`src/rtl/dev_timer_pkg.sv`:
```
// dev_timer shared definitions: FSM encoding, register offsets,
// CTRL field positions and mode codes.
package dev_timer_pkg;

    typedef enum logic [1:0] {
        S_IDLE = 2'b00,
        S_LOAD = 2'b01,
        S_CNT  = 2'b10,
        S_INT  = 2'b11
    } state_t;

    localparam logic [1:0] ADDR_CTRL   = 2'b00;
    localparam logic [1:0] ADDR_PRESET = 2'b01;
    localparam logic [1:0] ADDR_COUNT  = 2'b10;

    localparam int CTRL_EN       = 0;
    localparam int CTRL_MODE_LSB = 1;
    localparam int CTRL_MODE_MSB = 2;
    localparam int CTRL_IM       = 3;
    localparam int CTRL_W        = 4;

    localparam logic [1:0] MODE_ONESHOT = 2'b00;
    localparam logic [1:0] MODE_RELOAD  = 2'b01;

endpackage

```
`src/rtl/dev_timer.sv`:
```
// Memory-mapped countdown timer: CTRL/PRESET/COUNT registers,
// load/count/interrupt FSM and combinational read mux.
module dev_timer
    import dev_timer_pkg::*;
#(
    parameter int COUNT_W = 32
) (
    input  logic        clk,
    input  logic        reset_n,
    input  logic [31:2] Addr,
    input  logic        WE,
    input  logic [31:0] Din,
    output logic [31:0] Dout,
    output logic        IRQ
);

    state_t               state;
    state_t               state_nxt;
    logic [CTRL_W-1:0]    ctrl;
    logic [COUNT_W-1:0]   preset;
    logic [COUNT_W-1:0]   count;
    logic                 irq_flag;

    logic [1:0] sel;
    logic       wr_ctrl;
    logic       wr_preset;
    logic       en;
    logic       reload;
    logic       cnt_le1;

    logic do_load;
    logic do_dec;
    logic do_zero;
    logic do_set;
    logic do_clr_en;
    logic do_clr_irq;

    logic unused_addr;

    assign sel       = Addr[3:2];
    assign wr_ctrl   = WE && (sel == ADDR_CTRL);
    assign wr_preset = WE && (sel == ADDR_PRESET);
    assign en        = ctrl[CTRL_EN];
    assign reload    = ctrl[CTRL_MODE_MSB:CTRL_MODE_LSB] == MODE_RELOAD;
    assign cnt_le1   = count <= COUNT_W'(1);
    assign unused_addr = ^Addr[31:4];

    always_ff @(posedge clk or negedge reset_n) begin
        if (!reset_n) state <= S_IDLE;
        else          state <= state_nxt;
    end

    always_comb begin
        state_nxt = state;
        unique case (state)
            S_IDLE: if (en) state_nxt = S_LOAD;
            S_LOAD: state_nxt = S_CNT;
            S_CNT: begin
                if (!en)         state_nxt = S_IDLE;
                else if (cnt_le1) state_nxt = S_INT;
            end
            S_INT: state_nxt = reload ? S_LOAD : S_IDLE;
        endcase
    end

    always_comb begin
        do_load    = 1'b0;
        do_dec     = 1'b0;
        do_zero    = 1'b0;
        do_set     = 1'b0;
        do_clr_en  = 1'b0;
        do_clr_irq = 1'b0;
        unique case (state)
            S_IDLE: ;
            S_LOAD: begin
                do_load    = 1'b1;
                do_clr_irq = reload;
            end
            S_CNT: begin
                do_zero = en && cnt_le1;
                do_dec  = en && !cnt_le1;
            end
            S_INT: begin
                do_set    = 1'b1;
                do_clr_en = !reload;
            end
        endcase
    end

    // A CPU write to CTRL overrides the one-shot auto-disable.
    always_ff @(posedge clk or negedge reset_n) begin
        if (!reset_n)       ctrl <= '0;
        else if (wr_ctrl)   ctrl <= Din[CTRL_W-1:0];
        else if (do_clr_en) ctrl[CTRL_EN] <= 1'b0;
    end

    always_ff @(posedge clk or negedge reset_n) begin
        if (!reset_n)       preset <= '0;
        else if (wr_preset) preset <= Din[COUNT_W-1:0];
    end

    always_ff @(posedge clk or negedge reset_n) begin
        if (!reset_n) begin
            count <= '0;
        end else begin
            unique case (1'b1)
                do_load: count <= preset;
                do_dec:  count <= count - COUNT_W'(1);
                do_zero: count <= '0;
                default: ;
            endcase
        end
    end

    // CPU clear beats a same-edge set.
    always_ff @(posedge clk or negedge reset_n) begin
        if (!reset_n)                  irq_flag <= 1'b0;
        else if (wr_ctrl || wr_preset) irq_flag <= 1'b0;
        else if (do_set)               irq_flag <= 1'b1;
        else if (do_clr_irq)           irq_flag <= 1'b0;
    end

    assign IRQ = irq_flag & ctrl[CTRL_IM];

    always_comb begin
        Dout = '0;
        unique case (sel)
            ADDR_CTRL:   Dout = 32'(ctrl);
            ADDR_PRESET: Dout = 32'(preset);
            ADDR_COUNT:  Dout = 32'(count);
            default:     Dout = '0;
        endcase
    end

endmodule

```
`config.mk`:
```
export PLATFORM = ihp-sg13g2
export DESIGN_NAME = dev_timer
export DESIGN_NICKNAME = d
export VERILOG_FILES = /design/src/rtl/dev_timer_pkg.sv /design/src/rtl/dev_timer.sv
export SDC_FILE = /design/constraint.sdc
export NUM_CORES = 1
export LEC_CHECK = 0
export BUFFER_PORTS_ARGS = -buffer_cell sg13g2_buf_4
export CAP_MARGIN = 15
export CORE_UTILIZATION = 55
export CTS_CLUSTER_SIZE = 6
export DETAILED_ROUTE_END_ITERATION = 7
export GPL_ROUTABILITY_DRIVEN = 1
export HOLD_SLACK_MARGIN = 0.03
export PLACE_DENSITY = 0.92
export SYNTH_ARGS = -nofsm -noshare
export SYNTH_HDL_FRONTEND = slang
export SYNTH_SLANG_ARGS = --single-unit
```
`constraint.sdc`:
```
create_clock -name clk -period 1.65 [get_ports clk]
set_input_delay 0.0825 -clock clk [delete_from_list [all_inputs] [get_ports clk]]
set_output_delay 0.0825 -clock clk [all_outputs]
set_load 0.02 [all_outputs]
```
* Yosys cells after proc, flatten, opt, wreduce, memory -nomap -nowiden
Index checks and enable logic that the tools add are counted.
** Word-level totals
- Flip-flop bits (word level) :: 71
- Input bits :: 65
- Output and inout bits :: 33
- Logic and storage cells :: 48
** Cells by class
- $add $sub $neg :: 1
- Magnitude comparators :: 1
- Equality and inequality tests :: 8
- Multiplexer cells :: 18
- Bitwise logic cells :: 1
- Reduce and logical (&&, ||, !) cells :: 13
** Operator list (number)
- $pmux 32 s3 :: 2
- $le 32x1->1 const B :: 1
- $sub 32x1->32 const B :: 1
- $mux 1 :: 12
- $pmux 2 s4 :: 1
- $eq 2x1->1 const B :: 3
- $eq 2x2->1 const B :: 3
- $mux 2 :: 3
- $reduce_bool 3->1 :: 2
- $logic_and 1x1->1 :: 4
- $logic_not 2->1 :: 2
- $ne 3x3->1 const B :: 1
- $logic_not 1->1 :: 2
- $ne 2x2->1 const B :: 1
- $reduce_and 2->1 :: 1
- $reduce_bool 2->1 :: 1
- $and 1x1->1 :: 1
- $logic_or 1x1->1 :: 1

* Longest topological paths before layout
Gate-level depths: netlist of run 1.
- Depth in word-level cells :: 5
- Gate-level depth with buffers :: 8
- Gate-level depth less buffers :: 6

* Least setup slack after synthesis of run 1
Ideal clock, no wire load.
- Path kind :: register -> register
- Start point :: reg count[10]
- End point :: reg count[14]
- Library setup time :: 0.119 ns
- Data arrival time :: 1.172 ns
- Data required time :: 1.531 ns
- Setup slack :: 0.359 ns
- Cell stages (with the launch flop) :: 8
- Buffers on the path :: 1
- Period minus slack after synthesis :: 1.291 ns
- Path through :: dfrbpq_1 > nor4_2 > nand3_1 > nor4_2 > nand2b_1 > buf_8 > o21ai_1 > a21o_1
** On the way
- Longest elaborated chain between the ends :: 5
- Elaborated cells on any way between the ends :: 9
- Classes of those cells :: add/sub (1); order compare (1); mux (3); reduce/logical (4)
** RTL lines
- start, declared :: line dev_timer.sv:21 : logic [COUNT_W-1:0] count;
- start signal, assigned :: line dev_timer.sv:107 : do_load: count <= preset;
- start signal, assigned :: line dev_timer.sv:108 : do_dec: count <= count - COUNT_W'(1);
- $le 32x1->1 :: line dev_timer.sv:45 : assign cnt_le1 = count <= COUNT_W'(1);
- $logic_not 1->1 :: line dev_timer.sv:81 : do_dec = en && !cnt_le1;
- $logic_and 1x1->1 :: line dev_timer.sv:81
- $mux 1 :: line dev_timer.sv:73 : unique case (state)
- $pmux 32 s3 / $reduce_bool 3->1 (equally long branches)
Parallel ways exist; a longest one is shown, timed or not.
A chain may end at the register's enable or synchronous reset.

* Worst setup path after layout of run 1
- Start point :: reg count[19]
- End point :: reg count[25]
The elaborated chain is that of the path after synthesis.

==> flow_summary.json, run 1 <==
{
  "powerDensity_nw_per_um2": 695,
  "setup_violations": 0,
  "syn_nets": 471,
  "die_x_um": 147,
  "slew_violations": 0,
  "finish.utilization_pct": 74.6,
  "cts_buffers": 17,
  "cts_tree": "done",
  "fp-row-count": 29,
  "endpoint_kind": "flop",
  "period_share_pct": 95.6,
  "io_pins": 98,
  "cp.arrival_ps": 1780,
  "clk_pin_slew_ps": 30,
  "root_buffer": "buf_4",
  "min_path_cells": 4,
  "synthTopCellsByArea": "dfrbpq_1, mux2_1, a22oi_1",
  "grt_pass1_wl_um": 24400,
  "most-common-layout-cells": "buf_4, dfrbpq_1, a22oi_1",
  "viasPerCell": 6.39,
  "dpl.hpwl_um": 11000,
  "fin_skew_ps": 3.70,
  "taps": 0,
  "vias": 3649,
  "r2r_start": "count[19]",
  "syn-cell-area_um2": 6910,
  "syn_inst": 406,
  "yosysUniqueCellTypes": 31,
  "yosys.area_share.simple_pct": 14.9,
  "antenna_found_initial": 0,
  "cts.sinks": 71,
  "yosysTopAreaCell": "dfrbpq_1",
  "grtUsageTotal_pct": 9.89,
  "setup_tns_ps": 0,
  "hp-start": "Addr[2]",
  "post-place-ws_ps": 148,
  "hold-path-endpoint": "ctrl[0]",
  "ff2ff_setup_slack_ps": 70,
  "drv_fanout": 1,
  "drtIter0Drc": 305,
  "start_kind": "flop",
  "fin_ws_ps": 72.2,
  "hold_path.class": "in -> reg",
  "synth_comb_area_leader": "compound AO/OA/AOI/OAI gates",
  "ys_seq_area_share_pct": 50.3,
  "p_leak_nw": 279,
  "post_dp_cell_area_um2": 8070,
  "grt_pass1_vias": 3663,
  "grt-ovfl-total": 0,
  "wl_per_cell_um": 26.4,
  "power.total_mw": 6.35,
  "relSlewSlack_pct": 85.0,
  "synthMuxAreaShare_pct": 9.45,
  "layout_commonest_cell": "buf_4",
  "synth_top_area_share_pct": 50.3,
  "nets": 629,
  "cp.required_ps": 1850,
  "die_y_um": 147,
  "tightest_slew_ps": 376,
  "synthToLayoutAreaGrowth_pct": 32.2,
  "drt-total-wl_um": 15100,
  "gp_congestion": 0.513,
  "drive_gt1_share_pct": 18.0,
  "synth_compound_area_share_pct": 17.2,
  "drc": 0,
  "synth_warnings": 1,
  "cts_max_level": 4,
  "max_freq_mhz": 634,
  "numPortBuffers": 69,
  "diodes": 0,
  "dp.cells": 504,
  "clockBufferDepth": 2,
  "violations": "fanout limit",
  "start_util_pct": 56.4,
  "metal4_length_um": 744,
  "hold_slack_ps": 61.6,
  "reg2reg_to": "count[25]",
  "syn_avg_cell_area_um2": 17.0,
  "synth_xor_area_share_pct": 1.05,
  "firstDrtPassIters": 4,
  "period_needed_ps": 1580,
  "vdd_drop_max_mv": 6.85,
  "path_max_fanout": 6,
  "dieArea_um2": 21600,
  "ant_nets": 0,
  "design_area_um2": 9140,
  "worstSkewPairLatency_ps": 330,
  "final_hold_viol_count": 0,
  "worstRegToRegCells": 8,
  "cap_viol_max_count": 0,
  "core_um2": 12300,
  "run_status": "finished with violations",
  "finalNonFillerCells": 571,
  "drt-metal2-wl_um": 8280,
  "grt_start_max_net_pins": 17,
  "wl_metal3_um": 6060,
  "critPathKind": "reg -> reg",
  "ys_ff_latch": 71
}
## timing repair
item,CTS,global route
gates resized for setup,0,3
hold buffers,35,0
hold endpoints to repair,40,0
setup buffers,0,6
setup endpoints to repair,0,13
## final cells by class
cell class / instances / area (um2)
clock buffer: 17 / 392
sequential: 71 / 3480
timing repair buffer: 162 / 2020
inverter: 45 / 245
clock inverter: 9 / 49.0
multi-input combinational: 267 / 2960
fill: 491 / 3120
## how the worst max path moves through the flow
stage / cells past startpoint / from / to
after floorplan: 7 / count[10] / count[14]
after global placement: 7 / count[5] / count[14]
after detailed placement: 8 / count[5] / count[10]
after CTS: 8 / count[5] / count[18]
after global routing: 8 / count[19] / count[25]
final: 8 / count[19] / count[25]
## critical path, stage by stage, from the launching register on
cell      delay [ps]
dfrbpq_1         230
nor4_1           230
nand3_1          200
buf_1            110
or2_1            180
buf_1            140
nor4_2           150
xnor2_1          110
o21ai_1          110
## logic make-up (layout without fill, tap and decap cells)
group,count (synthesis),count (layout)
compound gates,117,117
flops,71,71
buf+inv,68,233
mux,36,36
simple gates,109,109
xor+xnor,5,5
## routing by layer
layer,vias up,GRT usage (%),part of all wire [%]
Metal4,0,0.298,4.9
Metal2,1663,27.1,55
Metal5,-,0,0
Metal1,1829,-,-
Metal3,157,13.8,40
## Yosys cell counts
cell type and instances:
a21o_1 4, a21oi_1 17, a21oi_2 2, a221oi_1 1, a22oi_1 55, and2_1 2
and3_1 1, buf_1 18, buf_16 1, buf_4 3, buf_8 1, dfrbpq_1 71
inv_1 45, mux2_1 36, nand2_1 22, nand2b_1 8, nand3_1 11, nand3b_1 2
nand4_1 3, nor2_1 14, nor2_2 2, nor2b_1 15, nor3_1 9, nor4_1 5
nor4_2 4, o21ai_1 38, or2_1 4, or3_1 6, or4_1 1, xnor2_1 4
xor2_1 1
## state kept, by name, summed over array words and instances, names as in the netlist
| name | cells |
|---|---|
| count | 32 |
| preset | 32 |
| ctrl | 4 |
| state | 2 |
| irq_flag | 1 |
## report_power, final
group | internal (mW) | switching, mW
clock network | 0.747 | 0.479
logic | 0.795 | 0.889
registers | 3.06 | 0.385
total | 4.60 | 1.75
No activity file was read; power rests on OpenSTA's default activity.
==> run 2: changes to the inputs <==
--- a/config.mk
+++ b/config.mk
@@ -5,7 +5,7 @@
 export SDC_FILE = /design/constraint.sdc
 export NUM_CORES = 1
 export LEC_CHECK = 0
-export BUFFER_PORTS_ARGS = -buffer_cell sg13g2_buf_4
+export BUFFER_PORTS_ARGS = -buffer_cell sg13g2_buf_2
 export CAP_MARGIN = 15
 export CORE_UTILIZATION = 55
 export CTS_CLUSTER_SIZE = 6
@@ -13,6 +13,7 @@
 export GPL_ROUTABILITY_DRIVEN = 1
 export HOLD_SLACK_MARGIN = 0.03
 export PLACE_DENSITY = 0.92
+export SLEW_MARGIN = 10
 export SYNTH_ARGS = -nofsm -noshare
 export SYNTH_HDL_FRONTEND = slang
 export SYNTH_SLANG_ARGS = --single-unit
==> flow_summary.json, run 2 (synthesis gave the netlist of run 1 again) <==
{
  "run_status": "finished with violations",
  "violations": "fanout limit",
  "grt_start_max_net_pins": 17,
  "cp.required_ps": 1870,
  "clockBufferDepth": 2,
  "critPathKind": "reg -> reg",
  "top_layer": "Metal4",
  "vdd_drop_max_mv": 6.72,
  "taps": 0,
  "diodes": 0,
  "cap_viol_max_count": 0,
  "period_needed_ps": 1580,
  "firstDrtPassIters": 4,
  "endpoint_kind": "flop",
  "metal4_length_um": 1070,
  "grt_pass1_vias": 3674,
  "synthToLayoutAreaGrowth_pct": 26.2,
  "io_pins": 98,
  "powerDensity_nw_per_um2": 720,
  "start_kind": "flop",
  "drt-metal2-wl_um": 8020,
  "grt_pass1_wl_um": 24200,
  "start_util_pct": 56.4,
  "cts_max_level": 4,
  "worstSkewPairLatency_ps": 340,
  "max_freq_mhz": 635,
  "die_x_um": 147,
  "die_y_um": 147,
  "p_leak_nw": 292,
  "drive_gt1_share_pct": 17.4,
  "slew_violations": 0,
  "hold_path.class": "in -> reg",
  "drtIter0Drc": 285,
  "path_max_fanout": 8,
  "wl_metal3_um": 6220,
  "cts_buffers": 17,
  "drv_fanout": 1,
  "core_um2": 12300,
  "most-common-layout-cells": "buf_2, dfrbpq_1, a22oi_1",
  "fp-row-count": 29,
  "reg_top3": "count x32, preset x32, ctrl x4",
  "setup_violations": 0,
  "fillers": 530,
  "drc": 0,
  "cts_tree": "done",
  "grt-ovfl-total": 0,
  "period_share_pct": 95.5,
  "setup_tns_ps": 0,
  "layout_commonest_cell": "buf_2",
  "dieArea_um2": 21600,
  "clk_pin_slew_ps": 30,
  "cts.sinks": 71,
  "antenna_found_initial": 0,
  "vias": 3749,
  "hold_slack_ps": 65.1,
  "final_hold_viol_count": 0,
  "dpl.hpwl_um": 11200,
  "rsz0062_at_grt": "false",
  "fin_skew_ps": 12.4,
  "numPortBuffers": 69,
  "wl_per_cell_um": 26.9,
  "viasPerCell": 6.59,
  "tightest_slew_ps": 409,
  "gp_congestion": 0.521,
  "drt-total-wl_um": 15300,
  "grtUsageTotal_pct": 9.72,
  "root_buffer": "buf_4",
  "relSlewSlack_pct": 83.7,
  "ant_nets": 0,
  "nets": 627,
  "cp.arrival_ps": 1800
}
run 2: cell types whose count changed in the layout (fill, tap and decap cells not counted), sizes merged:
cell	before	now
buf	144	142
run 2: through the flow:
stage                     std cells  total power [mW]  cell area (um2)  worst slack (ps)  util [%]
after floorplan                 406              4.40             6910               359         -
after global placement          506              4.83             7700               201      62.8
after detailed placement        506              4.94             7700               143      62.8
after CTS                       567              6.23             8710               125      71.1
after global routing            569              6.59             8730              10.9      71.2
final                           569              6.29             8730              74.7      71.2
run 2: timing repair:
action	in CTS	in global routing
gates resized for setup	0	0
endpoints found under the hold margin	42	0
endpoints found under the setup margin	0	1
hold buffers	35	0
setup buffers	0	2
run 2: area by class of cell:
class,instances,area (um2),share of cell area (%)
Clock inverter,9,49.0,0.561
Timing Repair Buffer,160,1610,18.5
Clock buffer,17,392,4.49
Multi-Input combinational cell,267,2950,33.8
Sequential cell,71,3480,39.9
Inverter,45,245,2.81
run 2: power by group:
| part | internal [mW] | total [mW] | switching (mW) |
|---|---|---|---|
| sequential | 3.06 | 3.43 | 0.372 |
| combinational | 0.722 | 1.63 | 0.906 |
| clock | 0.747 | 1.23 | 0.481 |
run 2: worst paths after layout:
check / from / endpoint / slack (ps) / cells after the start
setup / recovery: count[10] / count[14] / 70 / 7
hold / removal: Addr[2] / ctrl[0] / 70 / 4
setup reg to reg: count[10] / count[14] / 70 / 7
hold reg to reg: ctrl[1] / ctrl[1] / 330 / 1
max in group asynchronous: reset_n / preset[12] / 710 / 4
min in group asynchronous: reset_n / preset[21] / 370 / 2
run 2: critical path, cell delays in order, from the launching register on:
cell	delay, ps
dfrbpq_1	220
nor4_2	250
nand3_1	210
nor4_2	240
nand2b_1	170
buf_2	160
o21ai_1	90
a21o_1	120
run 2: routing by layer:
layer   GRT usage, %  vias up
Metal5             0        -
Metal4         0.468        0
Metal3          13.8      209
Metal2          26.1     1723
Metal1             -     1817
==> run 3: changes to the inputs <==
--- a/config.mk
+++ b/config.mk
@@ -7,6 +7,8 @@
 export LEC_CHECK = 0
 export BUFFER_PORTS_ARGS = -buffer_cell sg13g2_buf_2
 export CAP_MARGIN = 15
+export CORE_ASPECT_RATIO = 0.7
+export CORE_MARGIN = 20
 export CORE_UTILIZATION = 55
 export CTS_CLUSTER_SIZE = 6
 export DETAILED_ROUTE_END_ITERATION = 7
==> flow_summary.json, run 3 (synthesis gave the netlist of run 1 again) <==
{
  "run_status": "finished with violations",
  "violations": "fanout limit",
  "worstPathCellList": "nor4_1 -> nand3_1 -> nor4_2 -> nand2b_1 -> buf_1 -> or3_1 -> nand3_1",
  "drive_gt1_share_pct": 17.6,
  "grt_pass1_vias": 3781,
  "critPathKind": "reg -> reg",
  "drtIter0Drc": 361,
  "r2r_start": "count[2]",
  "fin_skew_ps": 4.16,
  "finalNonFillerCells": 569,
  "drt-metal2-wl_um": 7470,
  "rsz0062_at_grt": "false",
  "cts_max_level": 4,
  "endpoint_kind": "flop",
  "max_freq_mhz": 663,
  "cp.required_ps": 1860,
  "fp-row-count": 24,
  "cp_common_cell": "nand3_1",
  "path_delay_family": "simple AND/OR/NAND/NOR gates",
  "period_needed_ps": 1510,
  "relSlewSlack_pct": 82.8,
  "period_share_pct": 91.4,
  "max_stage_delay_ps": 240,
  "dieArea_um2": 23300,
  "hold_path.class": "in -> reg",
  "dpl.hpwl_um": 11400,
  "grt-ovfl-total": 0,
  "cts_resized": 0,
  "viasPerCell": 6.45,
  "taps": 0,
  "multi_input_area_um2": 2950,
  "slew_violations": 0,
  "vdd_drop_max_mv": 6.67,
  "wl_per_cell_um": 26.9,
  "cts_buffers": 17,
  "setup_violations": 0,
  "synthToLayoutAreaGrowth_pct": 26.2,
  "clockBufferDepth": 2,
  "cts.sinks": 71,
  "hp-start": "Addr[3]",
  "nets": 627,
  "start_util_pct": 57.1,
  "fillers": 508,
  "grtUsageTotal_pct": 9.22,
  "cpMaxStageDelayCell": "dfrbpq_1",
  "path_buf_inv": 1,
  "cts_tree": "done",
  "core_um2": 12100,
  "die_x_um": 174,
  "dp.cells": 506,
  "p_leak_nw": 284,
  "grt_pass1_wl_um": 24500,
  "cp.arrival_ps": 1720,
  "crit_path_start": "count[2]",
  "drc": 0,
  "layout_commonest_cell": "buf_2",
  "final_hold_viol_count": 0,
  "drv_fanout": 1,
  "grt_start_max_net_pins": 17,
  "setup_tns_ps": 0,
  "most-common-layout-cells": "buf_2, dfrbpq_1, a22oi_1",
  "io_pins": 98,
  "diodes": 0,
  "start_kind": "flop",
  "wl_metal3_um": 6860,
  "tightest_slew_ps": 430,
  "reg_top3": "count x32, preset x32, ctrl x4",
  "metal4_length_um": 869,
  "drt-total-wl_um": 15300,
  "root_buffer": "buf_4",
  "cap_viol_max_count": 0,
  "post_dp_cell_area_um2": 7700,
  "vias": 3669,
  "seqCellArea_um2": 3480,
  "worstSkewPairLatency_ps": 330,
  "ant_nets": 0,
  "finish.utilization_pct": 72.1,
  "die_y_um": 134,
  "firstDrtPassIters": 4,
  "numPortBuffers": 69,
  "gp_congestion": 0.553,
  "powerDensity_nw_per_um2": 718,
  "power.total_mw": 6.27,
  "antenna_found_initial": 0,
  "path_max_fanout": 7,
  "design_area_um2": 8730,
  "clk_pin_slew_ps": 30
}
run 3: changes by cell type in the layout (fill, tap and decap cells not counted):
| cell | before | now |
|---|---|---|
| buf_1 | 51 | 50 |
| buf_2 | 74 | 75 |
run 3: routing by layer:
layer   vias up  track usage, %  part of all wire [%]
Metal1     1821               -                     -
Metal2     1693            22.9                    49
Metal3      144            14.8                    45
Metal4       11           0.260                   5.7
Metal5        -               0                  0.69
run 3: final timing paths:
| path | end | slack (ps) | cells past startpoint |
|---|---|---|---|
| min | ctrl[0] | 110 | 4 |
| max reg2reg | count[16] | 140 | 7 |
| min in group asynchronous | preset[7] | 340 | 2 |
| max in group asynchronous | preset[19] | 760 | 5 |
| min reg2reg | count[31] | 330 | 2 |
| max | count[16] | 140 | 7 |
run 3: cell type report:
type | count | area share (%)
inverters | 45 | 2.81
repair buffers | 160 | 18.5
multi-input cells | 267 | 33.8
clock buffers | 17 | 4.49
clock inverters | 9 | 0.561
flip-flops and latches | 71 | 39.9
run 3: worst reg2reg max path, stage by stage (launching register included):
cell and delay, ps:
dfrbpq_1 240, nor4_1 180, nand3_1 210, nor4_2 240, nand2b_1 150, buf_1 150, or3_1 120, nand3_1 80
run 3: through the flow:
step	setup WS [ps]	hold slack (ps)
after floorplan	359	166
after global placement	210	252
after detailed placement	131	252
after CTS	99.3	81.4
after global routing	26.7	102
final	142	106
run 3: where the power goes:
group	total, mW	switching, mW	internal (mW)
clock network	1.23	0.480	0.746
registers	3.44	0.378	3.06
logic	1.61	0.886	0.721
run 3: what timing repair did:
| item | CTS | global route |
|---|---|---|
| hold buffers | 35 | 0 |
| hold endpoints to repair | 39 | 0 |
| setup endpoints to repair | 0 | 7 |
| setup buffers | 0 | 2 |
